This run uses the ASAP7 PDK with modified .lib files. The gates' delay, capacitance and power values were changed, so the results differ from those of the original ASAP7. The other PDK files (.lef, .gds, wire RC) are unchanged.

[config.mk]
export PLATFORM = asap7
export DESIGN_NAME = fetch_unit
export DESIGN_NICKNAME = d
export VERILOG_FILES = /design/src/rtl/fetch_unit.sv
export SDC_FILE = /design/constraint.sdc
export NUM_CORES = 1
export LEC_CHECK = 0
export ABC_AREA = 1
export BUFFER_PORTS_ARGS = -buffer_cell BUFx4_ASAP7_75t_R
export CORE_UTILIZATION = 45
export CORNER = TC
export DETAILED_ROUTE_END_ITERATION = 8
export PLACE_DENSITY = 0.71
export SLEW_MARGIN = 20
export SYNTH_ARGS = -nofsm -noshare
export SYNTH_HDL_FRONTEND = slang
export SYNTH_SLANG_ARGS = --single-unit
export TC_NLDM_LIB_FILES = /design/modified/asap7sc7p5t_AO_RVT_TT_nldm_211120.lib /design/modified/asap7sc7p5t_INVBUF_RVT_TT_nldm_220122.lib /design/modified/asap7sc7p5t_OA_RVT_TT_nldm_211120.lib /design/modified/asap7sc7p5t_SIMPLE_RVT_TT_nldm_211120.lib /design/modified/asap7sc7p5t_SEQ_RVT_TT_nldm_220123.lib
[constraint.sdc]
# times in ps, capacitances in fF
create_clock -name clk -period 820 [get_ports clk]
set_input_delay 41 -clock clk [delete_from_list [all_inputs] [get_ports clk]]
set_output_delay 41 -clock clk [all_outputs]
set_load 2 [all_outputs]
[src/rtl/fetch_unit.sv]
// Instruction fetch unit: a PC register feeding a circular prefetch queue.
// Branch/jump redirects flush the queue and reload the PC.
module fetch_unit #(
    parameter int unsigned     XLEN     = 32,
    parameter int unsigned     DEPTH    = 4,
    parameter logic [XLEN-1:0] RESET_PC = '0
) (
    input  logic                       clk,
    input  logic                       reset,
    output logic [XLEN-1:0]            imem_addr,
    input  logic [XLEN-1:0]            imem_rd,
    input  logic                       redirect_valid,
    input  logic [XLEN-1:0]            redirect_pc,
    output logic                       out_valid,
    input  logic                       out_ready,
    output logic [XLEN-1:0]            out_pc,
    output logic [XLEN-1:0]            out_instr,
    output logic [$clog2(DEPTH):0]     count
);

    localparam int unsigned AW = $clog2(DEPTH);
    localparam int unsigned CW = AW + 1;

    if ((DEPTH < 2) || ((DEPTH & (DEPTH - 1)) != 0)) begin : g_bad_depth
        $error("fetch_unit: DEPTH must be a power of two and at least 2");
    end

    typedef struct packed {
        logic [XLEN-1:0] pc;
        logic [XLEN-1:0] instr;
    } entry_t;

    logic [XLEN-1:0] r_pc;
    logic [AW-1:0]   r_head;
    logic [AW-1:0]   r_tail;
    logic [CW-1:0]   r_count;
    entry_t          r_mem [DEPTH];

    logic            w_pop;
    logic            w_push;
    logic            w_not_full;
    logic [XLEN-1:0] w_redirect_aligned;
    logic [XLEN-1:0] w_reset_aligned;

    assign w_not_full         = (r_count < CW'(DEPTH));
    assign out_valid          = (r_count != '0);
    assign w_pop              = out_valid && out_ready;
    // A pop frees a slot in the same cycle, so a full queue still fetches.
    assign w_push             = !redirect_valid && (w_not_full || w_pop);
    assign w_redirect_aligned = {redirect_pc[XLEN-1:2], 2'b00};
    assign w_reset_aligned    = {RESET_PC[XLEN-1:2], 2'b00};

    assign imem_addr = r_pc;
    assign out_pc    = r_mem[r_head].pc;
    assign out_instr = r_mem[r_head].instr;
    assign count     = r_count;

    // PC, pointers and occupancy; a redirect overrides push and pop.
    always_ff @(posedge clk or negedge reset) begin
        if (!reset) begin
            r_pc    <= w_reset_aligned;
            r_head  <= '0;
            r_tail  <= '0;
            r_count <= '0;
        end else if (redirect_valid) begin
            r_pc    <= w_redirect_aligned;
            r_head  <= '0;
            r_tail  <= '0;
            r_count <= '0;
        end else begin
            if (w_push) begin
                r_pc   <= r_pc + XLEN'(4);
                r_tail <= r_tail + AW'(1);
            end
            if (w_pop) begin
                r_head <= r_head + AW'(1);
            end
            if (w_push && !w_pop) begin
                r_count <= r_count + CW'(1);
            end else if (w_pop && !w_push) begin
                r_count <= r_count - CW'(1);
            end
        end
    end

    // Queue storage is not reset; entries are only read while counted valid.
    always_ff @(posedge clk) begin
        if (w_push) begin
            r_mem[r_tail] <= '{pc: r_pc, instr: imem_rd};
        end
    end

endmodule

[asap7_excerpts/config.mk]
# Some lines of asap7/config.mk
# The design's config.mk overrides what is set with ?=.
export DONT_USE_CELLS          = *x1p*_ASAP7* *xp*_ASAP7*
export DONT_USE_CELLS          += SDF* ICG*
export IO_PLACER_H             ?= M4
export IO_PLACER_V             ?= M5
export PLACE_DENSITY ?= 0.60
export MIN_ROUTING_LAYER       ?= M2
export MIN_CLK_ROUTING_LAYER   ?= M4
export MAX_ROUTING_LAYER       ?= M7
[asap7_excerpts/tech.lef]
# Some lines of asap7/lef/asap7_tech_1x_201209.lef
LAYER M2
  TYPE ROUTING ;
  DIRECTION HORIZONTAL ;
  WIDTH 0.018 ;
  PITCH 0.045 0.036 ;
END M2
LAYER M3
  TYPE ROUTING ;
  DIRECTION VERTICAL ;
  PITCH 0.036 ;
  WIDTH 0.018 ;
END M3
LAYER M4
  TYPE ROUTING ;
  DIRECTION HORIZONTAL ;
  PITCH 0.048 ;
  WIDTH 0.024 ;
END M4
LAYER M5
  TYPE ROUTING ;
  DIRECTION VERTICAL ;
  PITCH 0.048 ;
  WIDTH 0.024 ;
END M5
LAYER M6
  TYPE ROUTING ;
  DIRECTION HORIZONTAL ;
  PITCH 0.064 ;
  WIDTH 0.032 ;
END M6
LAYER M7
  TYPE ROUTING ;
  DIRECTION VERTICAL ;
  PITCH 0.064 ;
  WIDTH 0.032 ;
  TYPE ROUTING ;
  DIRECTION VERTICAL ;
END M7
# Some lines of asap7/lef/asap7sc7p5t_28_R_1x_220121a.lef
SITE asap7sc7p5t
  CLASS CORE ;
  SIZE 0.054 BY 0.270 ;
END asap7sc7p5t
[asap7_excerpts/setRC.tcl]
# Some lines of asap7/setRC.tcl
# Resistance in kohm and capacitance in fF, per um of wire. Final timing uses extracted values instead.
set_layer_rc -layer M2 -resistance 4.62311E-02 -capacitance 1.84542E-01
set_layer_rc -layer M3 -resistance 3.63251E-02 -capacitance 1.53955E-01
set_layer_rc -layer M4 -resistance 2.03083E-02 -capacitance 1.89434E-01
set_layer_rc -layer M5 -resistance 1.93005E-02 -capacitance 1.71593E-01
set_layer_rc -layer M6 -resistance 1.18619E-02 -capacitance 1.76146E-01
set_layer_rc -layer M7 -resistance 1.25311E-02 -capacitance 1.47030E-01
set_wire_rc -signal -resistance 3.23151E-02 -capacitance 1.73323E-01
set_wire_rc -clock -resistance 5.13971E-02 -capacitance 1.44549E-01
[asap7_excerpts/modified/cells.lib]
/* Modified .lib (not the original ASAP7 values) */
/* Excerpt of the modified library that the flow read. It holds, for a selection of cell families,
   the type with the most total area after synthesis of the first run. Some cells of the worst setup
   path after synthesis of the first run are included. Some of that path's arcs have their delay
   table, with only the index points near the path's slews and loads. The other tables are samples,
   cut to their first index points. All files have the units and conditions of the first. Other
   cells, attributes and tables are omitted. */
/* /design/modified/asap7sc7p5t_AO_RVT_TT_nldm_211120.lib (modified) */
library (asap7sc7p5t_AO_RVT_TT_nldm_211120) {
  delay_model : table_lookup;
  capacitive_load_unit (1,ff);
  leakage_power_unit : "1pW";
  time_unit : "1ps";
  voltage_unit : "1V";
  input_threshold_pct_fall : 50;
  input_threshold_pct_rise : 50;
  nom_voltage : 0.7;
  output_threshold_pct_fall : 50;
  output_threshold_pct_rise : 50;
  slew_lower_threshold_pct_fall : 10;
  slew_lower_threshold_pct_rise : 10;
  slew_upper_threshold_pct_fall : 90;
  slew_upper_threshold_pct_rise : 90;
  lu_table_template (delay_template_7x7_x1) {
    variable_1 : input_net_transition;
    variable_2 : total_output_net_capacitance;
  }
  power_lut_template (power_template_7x7_x1) {
    variable_1 : input_transition_time;
    variable_2 : total_output_net_capacitance;
  }
  cell (AO21x1_ASAP7_75t_R) {
    area : 0.08748;
    leakage_power () {
      value : 98.2797;
    }
    pin (Y) {
      direction : output;
      function : "(A1 * A2) + (B)";
      timing () {
        related_pin : "A1";
        timing_sense : positive_unate;
        timing_type : combinational;
        cell_fall (delay_template_7x7_x1) {
          index_1 ("40, 80");
          index_2 ("0.72, 1.44, 2.88");
          values ( \
            "41.5882, 45.9433, 53.3707", \
            "52.0213, 56.5608, 64.1114" \
          );
        }
      }
      timing () {
        related_pin : "A2";
        timing_sense : positive_unate;
        timing_type : combinational;
        cell_fall (delay_template_7x7_x1) {
          index_1 ("10, 20");
          index_2 ("1.44, 2.88");
          values ( \
            "32.444, 39.5691", \
            "36.6271, 43.8794" \
          );
        }
      }
      internal_power () {
        related_pin : "B";
        when : "(!A1 * !A2)";
        rise_power (power_template_7x7_x1) {
          index_1 ("5, 10");
          index_2 ("0.72, 1.44, 2.88");
          values ( \
            "0.0626646, 0.0651781, 0.0672359", \
            "0.0600854, 0.0624569, 0.0645904" \
          );
        }
      }
    }
    pin (A1) {
      direction : input;
      capacitance : 0.811796;
    }
    pin (A2) {
      direction : input;
      capacitance : 0.832229;
    }
    pin (B) {
      direction : input;
      capacitance : 0.833276;
    }
  }
}
/* /design/modified/asap7sc7p5t_INVBUF_RVT_TT_nldm_220122.lib (modified) */
library (asap7sc7p5t_INVBUF_RVT_TT_nldm_211120) {
  lu_table_template (delay_template_7x7_x1) {
    variable_1 : input_net_transition;
    variable_2 : total_output_net_capacitance;
  }
  cell (BUFx2_ASAP7_75t_R) {
    area : 0.0729;
    leakage_power () {
      value : 140.519;
    }
    pin (Y) {
      direction : output;
      function : "A";
      timing () {
        related_pin : "A";
        timing_sense : positive_unate;
        timing_type : combinational;
        cell_fall (delay_template_7x7_x1) {
          index_1 ("20, 40, 80");
          index_2 ("2.88, 5.76, 11.52");
          values ( \
            "37.8149, 45.1419, 58.9326", \
            "47.1245, 54.575, 68.277", \
            "59.988, 67.8221, 81.672" \
          );
        }
      }
    }
    pin (A) {
      direction : input;
      capacitance : 0.609078;
    }
  }
  cell (BUFx3_ASAP7_75t_R) {
    area : 0.08748;
    pin (Y) {
      direction : output;
      function : "A";
      timing () {
        related_pin : "A";
        timing_sense : positive_unate;
        timing_type : combinational;
        cell_fall (delay_template_7x7_x1) {
          index_1 ("20, 40");
          index_2 ("2.88, 5.76, 11.52");
          values ( \
            "34.1733, 39.4416, 48.6113", \
            "43.0862, 48.5292, 57.9726" \
          );
        }
      }
    }
    pin (A) {
      direction : input;
      capacitance : 0.717733;
    }
  }
  cell (INVx1_ASAP7_75t_R) {
    area : 0.04374;
    leakage_power () {
      value : 32.23;
    }
    pin (Y) {
      direction : output;
      function : "!A";
      timing () {
        related_pin : "A";
        timing_sense : negative_unate;
        timing_type : combinational;
        cell_rise (delay_template_7x7_x1) {
          index_1 ("5, 10, 20");
          index_2 ("0.72, 1.44");
          values ( \
            "6.90715, 9.84125", \
            "8.69936, 11.6159", \
            "11.5932, 15.2686" \
          );
        }
      }
    }
    pin (A) {
      direction : input;
      capacitance : 0.706718;
    }
  }
}
/* /design/modified/asap7sc7p5t_OA_RVT_TT_nldm_211120.lib (modified) */
library (asap7sc7p5t_OA_RVT_TT_nldm_211120) {
  lu_table_template (delay_template_7x7_x1) {
    variable_1 : input_net_transition;
    variable_2 : total_output_net_capacitance;
  }
  cell (OA21x2_ASAP7_75t_R) {
    area : 0.10206;
    leakage_power () {
      value : 154.705;
    }
    pin (Y) {
      direction : output;
      function : "(A1 * B) + (A2 * B)";
      timing () {
        related_pin : "A1";
        timing_sense : positive_unate;
        timing_type : combinational;
        cell_rise (delay_template_7x7_x1) {
          index_1 ("5, 10, 20");
          index_2 ("1.44, 2.88, 5.76");
          values ( \
            "26.9247, 31.6323, 39.803", \
            "28.866, 33.5704, 41.7311", \
            "33.0916, 37.7245, 45.8995" \
          );
        }
      }
    }
    pin (A1) {
      direction : input;
      capacitance : 0.554684;
    }
    pin (A2) {
      direction : input;
      capacitance : 0.584891;
    }
    pin (B) {
      direction : input;
      capacitance : 0.572654;
    }
  }
}
/* /design/modified/asap7sc7p5t_SIMPLE_RVT_TT_nldm_211120.lib (modified) */
library (asap7sc7p5t_SIMPLE_RVT_TT_nldm_211120) {
  lu_table_template (delay_template_7x7_x1) {
    variable_1 : input_net_transition;
    variable_2 : total_output_net_capacitance;
  }
  power_lut_template (power_template_7x7_x1) {
    variable_1 : input_transition_time;
    variable_2 : total_output_net_capacitance;
  }
  cell (AND3x1_ASAP7_75t_R) {
    area : 0.08748;
    leakage_power () {
      value : 92.6992;
    }
    pin (Y) {
      direction : output;
      function : "(A * B * C)";
      timing () {
        related_pin : "A";
        timing_sense : positive_unate;
        timing_type : combinational;
        cell_rise (delay_template_7x7_x1) {
          index_1 ("5, 10, 20");
          index_2 ("0.72, 1.44");
          values ( \
            "30.0074, 35.1893", \
            "31.7826, 37.0293", \
            "35.7092, 40.805" \
          );
        }
      }
    }
    pin (A) {
      direction : input;
      capacitance : 0.855145;
    }
    pin (B) {
      direction : input;
      capacitance : 0.801872;
    }
    pin (C) {
      direction : input;
      capacitance : 0.80082;
    }
  }
  cell (FAx1_ASAP7_75t_R) {
    area : 0.20412;
    leakage_power () {
      value : 135.801;
    }
    pin (CON) {
      direction : output;
      function : "(!A * !B) + (!A * !CI) + (!B * !CI)";
      timing () {
        related_pin : "A";
        timing_sense : negative_unate;
        timing_type : combinational;
        cell_rise (delay_template_7x7_x1) {
          index_1 ("5, 10, 20");
          index_2 ("0.72, 1.44, 2.88");
          values ( \
            "16.3206, 21.1082, 30.631", \
            "17.6801, 22.5133, 32.0245", \
            "20.1126, 24.9399, 34.4889" \
          );
        }
      }
    }
    pin (SN) {
      direction : output;
      function : "(A * B * !CI) + (A * !B * CI) + (!A * B * CI) + (!A * !B * !CI)";
    }
    pin (A) {
      direction : input;
      capacitance : 2.06446;
    }
    pin (B) {
      direction : input;
      capacitance : 2.25628;
    }
    pin (CI) {
      direction : input;
      capacitance : 1.68874;
    }
  }
  cell (NAND2x1_ASAP7_75t_R) {
    area : 0.08748;
    leakage_power () {
      value : 83.9367;
    }
    pin (Y) {
      direction : output;
      function : "(!A) + (!B)";
      timing () {
        related_pin : "A";
        timing_sense : negative_unate;
        timing_type : combinational;
        cell_rise (delay_template_7x7_x1) {
          index_1 ("5, 10, 20");
          index_2 ("0.72, 1.44, 2.88");
          values ( \
            "9.02808, 11.6069, 16.6368", \
            "10.5205, 13.184, 18.1971", \
            "13.7031, 16.3164, 21.3916" \
          );
        }
      }
      internal_power () {
        related_pin : "B";
        rise_power (power_template_7x7_x1) {
          index_1 ("5, 10");
          index_2 ("0.72, 1.44, 2.88");
          values ( \
            "0.168689, 0.175399, 0.180834", \
            "0.162052, 0.16731, 0.173391" \
          );
        }
      }
    }
    pin (A) {
      direction : input;
      capacitance : 1.34665;
    }
    pin (B) {
      direction : input;
      capacitance : 1.34685;
    }
  }
  cell (NOR2x1_ASAP7_75t_R) {
    area : 0.08748;
    leakage_power () {
      value : 40.2108;
    }
    pin (Y) {
      direction : output;
      function : "(!A * !B)";
      timing () {
        related_pin : "A";
        timing_sense : negative_unate;
        timing_type : combinational;
        cell_rise (delay_template_7x7_x1) {
          index_1 ("5, 10, 20");
          index_2 ("0.72, 1.44, 2.88");
          values ( \
            "12.2499, 15.953, 23.2483", \
            "14.2345, 17.9669, 25.3", \
            "17.3855, 21.5386, 28.9111" \
          );
        }
      }
    }
    pin (A) {
      direction : input;
      capacitance : 1.20163;
    }
    pin (B) {
      direction : input;
      capacitance : 1.22062;
    }
  }
  cell (OR3x1_ASAP7_75t_R) {
    area : 0.08748;
    leakage_power () {
      value : 57.2962;
    }
    pin (Y) {
      direction : output;
      function : "(A) + (B) + (C)";
      timing () {
        related_pin : "A";
        timing_sense : positive_unate;
        timing_type : combinational;
        cell_rise (delay_template_7x7_x1) {
          index_1 ("5, 10");
          index_2 ("0.72, 1.44");
          values ( \
            "12.5064, 15.3831", \
            "14.0816, 16.9528" \
          );
        }
      }
    }
    pin (A) {
      direction : input;
      capacitance : 0.899094;
    }
    pin (B) {
      direction : input;
      capacitance : 0.840654;
    }
    pin (C) {
      direction : input;
      capacitance : 0.841089;
    }
  }
  cell (TIEHIx1_ASAP7_75t_R) {
    area : 0.04374;
    leakage_power () {
      value : 0.543636;
    }
    pin (H) {
      direction : output;
      function : "1";
    }
  }
  cell (XOR2x2_ASAP7_75t_R) {
    area : 0.16038;
    leakage_power () {
      value : 251.26;
    }
    pin (Y) {
      direction : output;
      function : "(A * !B) + (!A * B)";
      timing () {
        related_pin : "A";
        timing_sense : positive_unate;
        timing_type : combinational;
        when : "!B";
        cell_rise (delay_template_7x7_x1) {
          index_1 ("5, 10, 20");
          index_2 ("1.44, 2.88");
          values ( \
            "21.2775, 24.8861", \
            "22.3918, 25.9979", \
            "24.4578, 28.0471" \
          );
        }
      }
    }
    pin (A) {
      direction : input;
      capacitance : 1.105;
    }
    pin (B) {
      direction : input;
      capacitance : 1.16644;
    }
  }
}
/* /design/modified/asap7sc7p5t_SEQ_RVT_TT_nldm_220123.lib (modified) */
library (asap7sc7p5t_SEQ_RVT_TT_nldm_220123) {
  lu_table_template (delay_template_7x7) {
    variable_1 : input_net_transition;
    variable_2 : total_output_net_capacitance;
  }
  power_lut_template (passive_power_template_7x1) {
    variable_1 : input_transition_time;
  }
  cell (DFFASRHQNx1_ASAP7_75t_R) {
    area : 0.37908;
    pin (QN) {
      direction : output;
      function : "IQN";
      timing () {
        related_pin : "CLK";
        timing_sense : non_unate;
        timing_type : rising_edge;
        cell_fall (delay_template_7x7) {
          index_1 ("5, 10, 20");
          index_2 ("0.72, 1.44");
          values ( \
            "66.4417, 73.8289", \
            "68.6153, 76.0195", \
            "72.8792, 80.2855" \
          );
        }
      }
    }
    pin (CLK) {
      direction : input;
      capacitance : 0.611027;
    }
    pin (D) {
      direction : input;
      capacitance : 0.741416;
    }
    pin (RESETN) {
      direction : input;
      capacitance : 0.976523;
    }
    pin (SETN) {
      direction : input;
      capacitance : 1.42487;
    }
    ff (IQN,IQNN) {
      clear : "!SETN";
      clocked_on : "CLK";
      next_state : "!D";
      preset : "!RESETN";
    }
  }
  cell (DFFHQNx1_ASAP7_75t_R) {
    area : 0.2916;
    leakage_power () {
      value : 234.332;
    }
    pin (QN) {
      direction : output;
      function : "IQN";
    }
    pin (CLK) {
      direction : input;
      capacitance : 0.626652;
      internal_power () {
        when : "(!D * !QN)";
        fall_power (passive_power_template_7x1) {
          index_1 ("5, 10, 20");
          values ( \
            "0.304134, 0.302315, 0.299188" \
          );
        }
      }
    }
    pin (D) {
      direction : input;
      capacitance : 0.737645;
    }
    ff (IQN,IQNN) {
      clocked_on : "CLK";
      next_state : "!D";
    }
  }
}
# results with the modified .lib
# Use of the excerpt's cells after synthesis of the first run
# synth_cell_usage
lib_cell,count,total_area_um2
DFFHQNx1,248,72.317
AO21x1,313,27.381
NAND2x1,224,19.596
OA21x2,185,18.881
DFFASRHQNx1,37,14.026
NOR2x1,111,9.710
INVx1,194,8.486
BUFx2,80,5.832
AND3x1,35,3.062
BUFx3,28,2.449
XOR2x2,13,2.085
OR3x1,21,1.837
FAx1,1,0.204
TIEHIx1,1,0.044
types not in the excerpt (21),127,15.805
all cells,1618,201.714

# Cell delays on the worst setup path before layout of the first run
# Ideal clock, no wire load.
# synth_path_start
path_type,register to output
launch_clock_arrival_ps,0.0
# synth_path_arcs
lib_cell,pins,edges,in_slew_ps,fanout,load_fF,arc_delay_ps
DFFASRHQNx1,CLK->QN,rise->fall,0.0,1,0.61,63.1
BUFx2,A->Y,fall->fall,25.6,9,6.34,49.2
BUFx3,A->Y,fall->fall,36.3,10,10.96,55.3
BUFx2,A->Y,fall->fall,41.1,10,9.49,63.8
AO21x1,A1->Y,fall->fall,51.1,1,0.83,45.2
AO21x1,A2->Y,fall->fall,16.2,1,2.00,37.9
# synth_path_end
arrival_ps,314.5
required_ps,779.0
path_slack_ps,464.5

# results with the modified .lib
==> flow_summary.yaml, run 1 <==
synth:
  ys_types: 35
  synth_cells: 1618
  yosys_warnings: 1
  synth.avg_cell_area_um2: 0.1247
  synth-main-ff-cell: "DFFHQNx1"
  netlist_area_um2: 201.7
  ys_async_sr_fraction_pct: 12.98
  ys_seq_area_share_pct: 42.80
  ys_ff_latch: 285
die:
  start_util_pct: 45.36
  ios: 168
  die_height_um: 23.17
  dieArea_um2: 536.9
  die_x_um: 23.17
  std_cell_rows: 78
  core-area_um2: 444.7
global_route:
  grt_remaining_overflow: 0
  gr-usage-all-layers_pct: 9.601
  grt_pass1_vias: 13537
  grt_max_degree: 84
  grt_pass1_wl_mm: 6.795
clock_tree:
  clockBufferDepth: 3
  postCtsHoldBufs: 220
  cts_setup_buffers: 0
  h-tree-depth: 2
  ctsRootBufferMaster: "BUFx4"
  cts_sinks: 285
  path_clk_slew_ps: 24
  cts_tree: "built"
  cts-buffers-inserted: 36
  clk_latency_ps: 149
drt:
  drt_iter0_drc: 207
  finalWirelength_mm: 4.276
  wire_per_inst_um: 1.986
  route.detailed.drc: 0
  postRouteAntennaNets: 0
  dr.pass1.iters: 3
  avgViaCountPerCell: 6.826
  vias: 14697
status:
  status: "complete, no violations"
power:
  sw_frac_of_total_pct: 47.38
  intPower_w: 0.0009129
  p_clk_share_pct: 17.7
  p_switching_w: 0.0008223
  power.density_nw_per_um2: 7183
  p_leak_nw: 189.1
  seq_power_share_pct: 32.1
  p_comb_share_pct: 50.2
  vdd_drop_max_mv: 2.668
placement:
  globalplace.congestion: 0.5574
  dp_hpwl_mm: 2.601
  io_buffers: 161
layout:
  syn_to_final_growth_pct: 19.77
  fillers: 2287
  drive_gt1_share_pct: 34.95
  antennaDiodeCount: 0
  fin_util_pct: 54.33
  finalNetCount: 2045
setup_path:
  rrSetupSlack_ps: 321
  rr_worst_depth: 6
  crit_path_end_kind: "output pin"
  cp-endpoint: "out_instr[25]"
  reg2reg_from: "count[2]"
  critPathRequiredTime_ps: 779
  startpoint_type: "register"
  crit_arrival_ps: 592
  crit_path_start: "r_head[0]"
  cp_max_fo: 24
  criticalPathCategory: "reg2out"
  r2r_end: "r_mem[0][40]"
sta:
  max_freq_ghz: 1.581
  finalHoldViolCount: 0
  tightest_slew_ps: 239.1
  setup_tns_ps: 0
  fin_skew_ps: 10.86
  finalMaxSlewViolations: 0
  relSlewSlack_pct: 25.29
  setup_viol: 0
  period_minus_slack_ps: 632.6
  rsz0062_at_grt: "no"
  fin_crit_sh_pct: 77.14
run:
  max_cap_violations: 0
min_path:
  hold_class: "in2reg"
cell type report:
| cell class | instances | area [um2] | area share [%] |
|---|---|---|---|
| sequential | 285 | 86.34 | 35.74 |
| multi-input combinational | 1006 | 95.28 | 39.44 |
| timing repair buffer | 406 | 36.84 | 15.25 |
| inverter | 200 | 8.879 | 3.675 |
| clock inverter | 8 | 0.4374 | 0.1810 |
| tie | 41 | 1.793 | 0.7423 |
| clock buffer | 51 | 7.465 | 3.090 |
| tap | 156 | 4.549 | 1.883 |
stage by stage:
stage | setup WS [ps] | instance area, um2 | power (W) | cells | hold slack (ps)
6_report | 187.4 | 241.6 | 0.001735 | 2153 | 13.01
5_1_grt | 156.8 | 241.6 | 0.001813 | 2153 | 0.09258
4_1_cts | 163.6 | 239.3 | 0.001732 | 2144 | 3.079
3_5_place_dp | 296.8 | 215.3 | 0.001388 | 1865 | 80.11
3_3_place_gp | 299.5 | 215.3 | 0.001382 | 1865 | 79.63
2_1_floorplan | 464.5 | 203.4 | 0.001213 | 1657 | 14.12
flip-flops by register name (all words and copies together), names as in the netlist:
name / flops
r_tail: 2
r_head: 2
count: 3
r_mem: 248
imem_addr: 30
power by group through the flow:
stage	Combinational (W)	Sequential (W)	Clock, W
finish	0.000871	0.000557	0.000307
global route	0.000918	0.000569	0.000326
CTS	0.000863	0.000557	0.000311
detailed placement	0.000823	0.000566	0
global placement	0.000819	0.000564	0
floorplan	0.000667	0.000545	0
worst min-delay path by stage:
stage	slack, ps	to	cells past startpoint	startpoint
final	13	imem_addr[11]	5	redirect_pc[11]
after global placement	80	imem_addr[14]	1	reset
after detailed placement	80	imem_addr[13]	1	reset
after CTS	3	r_head[0]	5	out_ready
after floorplan	14	count[0]	0	reset
after global routing	0.09	imem_addr[9]	5	redirect_pc[9]
cells in the final DEF, fill, tap and decap left out, drive strengths merged, types with 3 or more instances in the layout:
cell type | netlist | final
AO21 | 331 | 331
TIEHI | 1 | 37
OAI21 | 28 | 28
TIELO | 1 | 4
OA21 | 185 | 185
DFFASRHQN | 37 | 37
OR3 | 22 | 22
OR2 | 5 | 5
NOR2 | 113 | 113
NAND3 | 7 | 7
AND3 | 35 | 35
AO22 | 26 | 26
NAND2 | 225 | 225
OR4 | 6 | 6
DFFHQN | 248 | 248
AND2 | 3 | 3
INV | 200 | 208
XOR2 | 13 | 13
BUF | 125 | 457
critical path, cell delays in order, from the launching register on:
cell	delay, ps
DFFASRHQNx1	127
INVx3	74
BUFx16f	66
AO21x1	47
AO21x1	34
INVx1	11
AO21x1	26
BUFx4	41
metal layers:
metal | wire (um) | vias to the layer above | GRT usage, %
M1 | - | 5902 | -
M2 | 1728 | 7903 | 23.23
M3 | 2009 | 762 | 19.14
M4 | 425 | 130 | 2.596
M5 | 113 | 0 | 1.861
M6 | 0 | 0 | 0
M7 | 0 | - | 0
cell usage after synthesis (all sizes together), types with 2 or more instances:
library cell    n  area share [%]
DFFASRHQN      37             7.0
OAI21          28             1.6
AO21          331              14
AO22           26             1.7
OR3            22            0.96
NOR2          113             5.0
OR4             6            0.30
AND3           35             1.5
XOR2           13             1.0
OR2             5            0.22
BUF           125             5.5
NAND3           7            0.56
DFFHQN        248              36
OA21          185             9.4
NAND2         225             9.8
INV           200             4.4
AO31            2            0.23
AND2            3            0.13
cells by family (layout without fill, tap and decap cells):
family	count (synthesis)	after routing	synth area share, %
compound gates	575	575	27.59
xor+xnor	13	13	1.034
fa+ha+maj	1	1	0.1012
buf+inv	325	665	9.917
flops	285	285	42.80
other cells	2	41	0.04337
simple gates	417	417	18.51
Power figures use the tool's default switching activity.
==> inputs of run 2 (changes only) <==
==> constraint.sdc (replaced) <==
# times in ps, capacitances in fF
create_clock -name clk -period 597 [get_ports clk]
set_input_delay 29.85 -clock clk [delete_from_list [all_inputs] [get_ports clk]]
set_output_delay 29.85 -clock clk [all_outputs]
set_load 2 [all_outputs]
# results with the modified .lib
==> run 2 against run 1 <==
Clock skew increased by 0.26 ps. Critical path depth unchanged. Sequential share of layout area decreased by 1.6 points. Via count increased by 4.8%. Global-route usage increased by 0.21 points. Highest routed layer unchanged. Clock-buffer cell count decreased by 2. Routed wire length increased by 12%. Final cell count increased by 4.1%.
==> flow_summary.yaml, run 2 (synthesis results as in run 1) <==
status:
  status: "complete, no violations"
setup_path:
  cp_max_fo: 6
  critPathRequiredTime_ps: 567
  crit_path_end_kind: "output pin"
  crit_arrival_ps: 557
  startpoint_type: "register"
  criticalPathCategory: "reg2out"
sta:
  layout_setup_ws_ps: 10.12
  max_freq_ghz: 1.704
  finalHoldViolCount: 0
  fin_skew_ps: 11.11
  worst_hold_slack_ps: 7.304
  period_minus_slack_ps: 586.9
  setup_viol: 0
  relSlewSlack_pct: 18.96
  tightest_slew_ps: 259.3
  rsz0062_at_grt: "yes"
  fin_crit_sh_pct: 98.30
  finalMaxSlewViolations: 0
layout:
  drive_gt1_share_pct: 37.94
  syn_to_final_growth_pct: 25.31
  ff_latch_area_um2: 86.34
  fillers: 2163
  stdcell_count: 2241
  finalInstanceArea_um2: 252.8
  largest_reg_flops: 248
  top_register: "r_mem"
  finalNetCount: 2130
  antennaDiodeCount: 0
  fin_util_pct: 56.85
  layout_commonest_cell: "AO21x1"
  multi_input_area_um2: 95.51
  final_cell_mix: "AO21x1 (313), BUFx2 (283), DFFHQNx1 (248)"
placement:
  detailedPlace.worstSlack_ps: 170.5
  placed_cells: 1867
  globalplace.congestion: 0.5496
  dpl_cell_area_um2: 216.7
  io_buffers: 161
  dp_hpwl_mm: 2.606
global_route:
  grt_use_m2_pct: 23.34
  grt_pass1_vias: 14074
  grt_pass1_wl_mm: 6.962
  grt_max_degree: 189
  m4_usage_pct: 2.054
  use_m3_pct: 20.14
  grt_remaining_overflow: 0
  gr-usage-all-layers_pct: 9.807
  grt_busiest_layer: "M2"
clock_tree:
  cts_tree: "built"
  path_clk_slew_ps: 24
  cts_sinks: 285
  h-tree-depth: 2
  clockBufferDepth: 3
  clk_latency_ps: 153
  cts-buffers-inserted: 37
  ctsRootBufferMaster: "BUFx4"
drt:
  drt_iter0_drc: 216
  vias: 15401
  avgViaCountPerCell: 6.872
  wire_per_inst_um: 2.131
  route.detailed.drc: 0
  postRouteAntennaNets: 0
  finalWirelength_mm: 4.775
  dr.pass1.iters: 4
power:
  p_switching_w: 0.001182
  p_clk_share_pct: 17.3
  p_comb_share_pct: 51.9
  power.density_nw_per_um2: 9874
  vdd_drop_max_mv: 3.943
  p_leak_nw: 207.6
  intPower_w: 0.001313
  sw_frac_of_total_pct: 47.38
  seq_power_share_pct: 30.8
die:
  std_cell_rows: 78
  dieArea_um2: 536.9
  core-area_um2: 444.7
  ios: 168
  die_height_um: 23.17
  start_util_pct: 45.36
  die_x_um: 23.17
min_path:
  hold_class: "in2reg"
run:
  max_cap_violations: 0
[run 2: cell types whose count changed in the layout (fill, tap and decap cells not counted), moves of 5 or more]
cell and change:
BUFx24 +5, BUFx4f +11, BUFx2 +60, BUFx4 -14, BUFx3 +8, BUFx16f +7
INVx2 +6
[run 2: worst max-delay path, cell delays in order (launching register included)]
cell         delay (ps)
DFFASRHQNx1         115
BUFx24               66
BUFx24               41
BUFx24               40
NOR2x1               20
AO21x1               39
AO21x1               31
BUFx4                43
[run 2: stage by stage]
step / total power, W / TNS [ps]
2_1_floorplan: 0.001666 / 0
3_3_place_gp: 0.001906 / 0
3_5_place_dp: 0.001916 / 0
4_1_cts: 0.002404 / 0
5_1_grt: 0.002599 / -116.8
6_report: 0.002496 / 0
[run 2: final timing paths]
path / start / endpoint / slack (ps) / cells past startpoint
min reg2reg: r_mem[3][10] / r_mem[3][10] / 84 / 2
min in group asynchronous: reset / imem_addr[14] / 8 / 6
max in group asynchronous: reset / r_head[0] / 536 / 6
min: imem_rd[4] / r_mem[1][4] / 7 / 5
max reg2reg: imem_addr[2] / imem_addr[23] / 145 / 8
max: r_head[0] / out_instr[16] / 10 / 7
[run 2: timing repair]
item | 4_1_cts | 5_1_grt
setup endpoints to repair | 0 | 57
setup buffers | 0 | 10
endpoints found under the hold margin | 201 | 18
hold buffers | 270 | 10
[run 2: power groups by stage]
| stage | Combinational, W | Clock [W] | Sequential [W] |
|---|---|---|---|
| 4_1_cts | 0.00120 | 0.000435 | 0.000766 |
| 3_3_place_gp | 0.00113 | 0 | 0.000774 |
| 6_report | 0.00130 | 0.000432 | 0.000768 |
| 3_5_place_dp | 0.00114 | 0 | 0.000778 |
| 2_1_floorplan | 0.000917 | 0 | 0.000749 |
| 5_1_grt | 0.00136 | 0.000457 | 0.000783 |
[run 2: routing by layer]
layer	wire (um)	up-vias	part of all wire [%]
M7	0	-	0
M6	0	0	0
M5	120	0	2.5
M4	490	141	10
M3	2385	905	50
M2	1779	8280	37
M1	-	6075	-
[run 2: layout make-up]
type	instances	area share, %
multi-input combinational	1006	37.79
sequential	285	34.16
clock buffer	49	2.913
timing repair inverter	1	0.02307
tap	156	1.800
clock inverter	14	0.3345
tie	41	0.7095
inverter	200	3.518
timing repair buffer	489	18.76
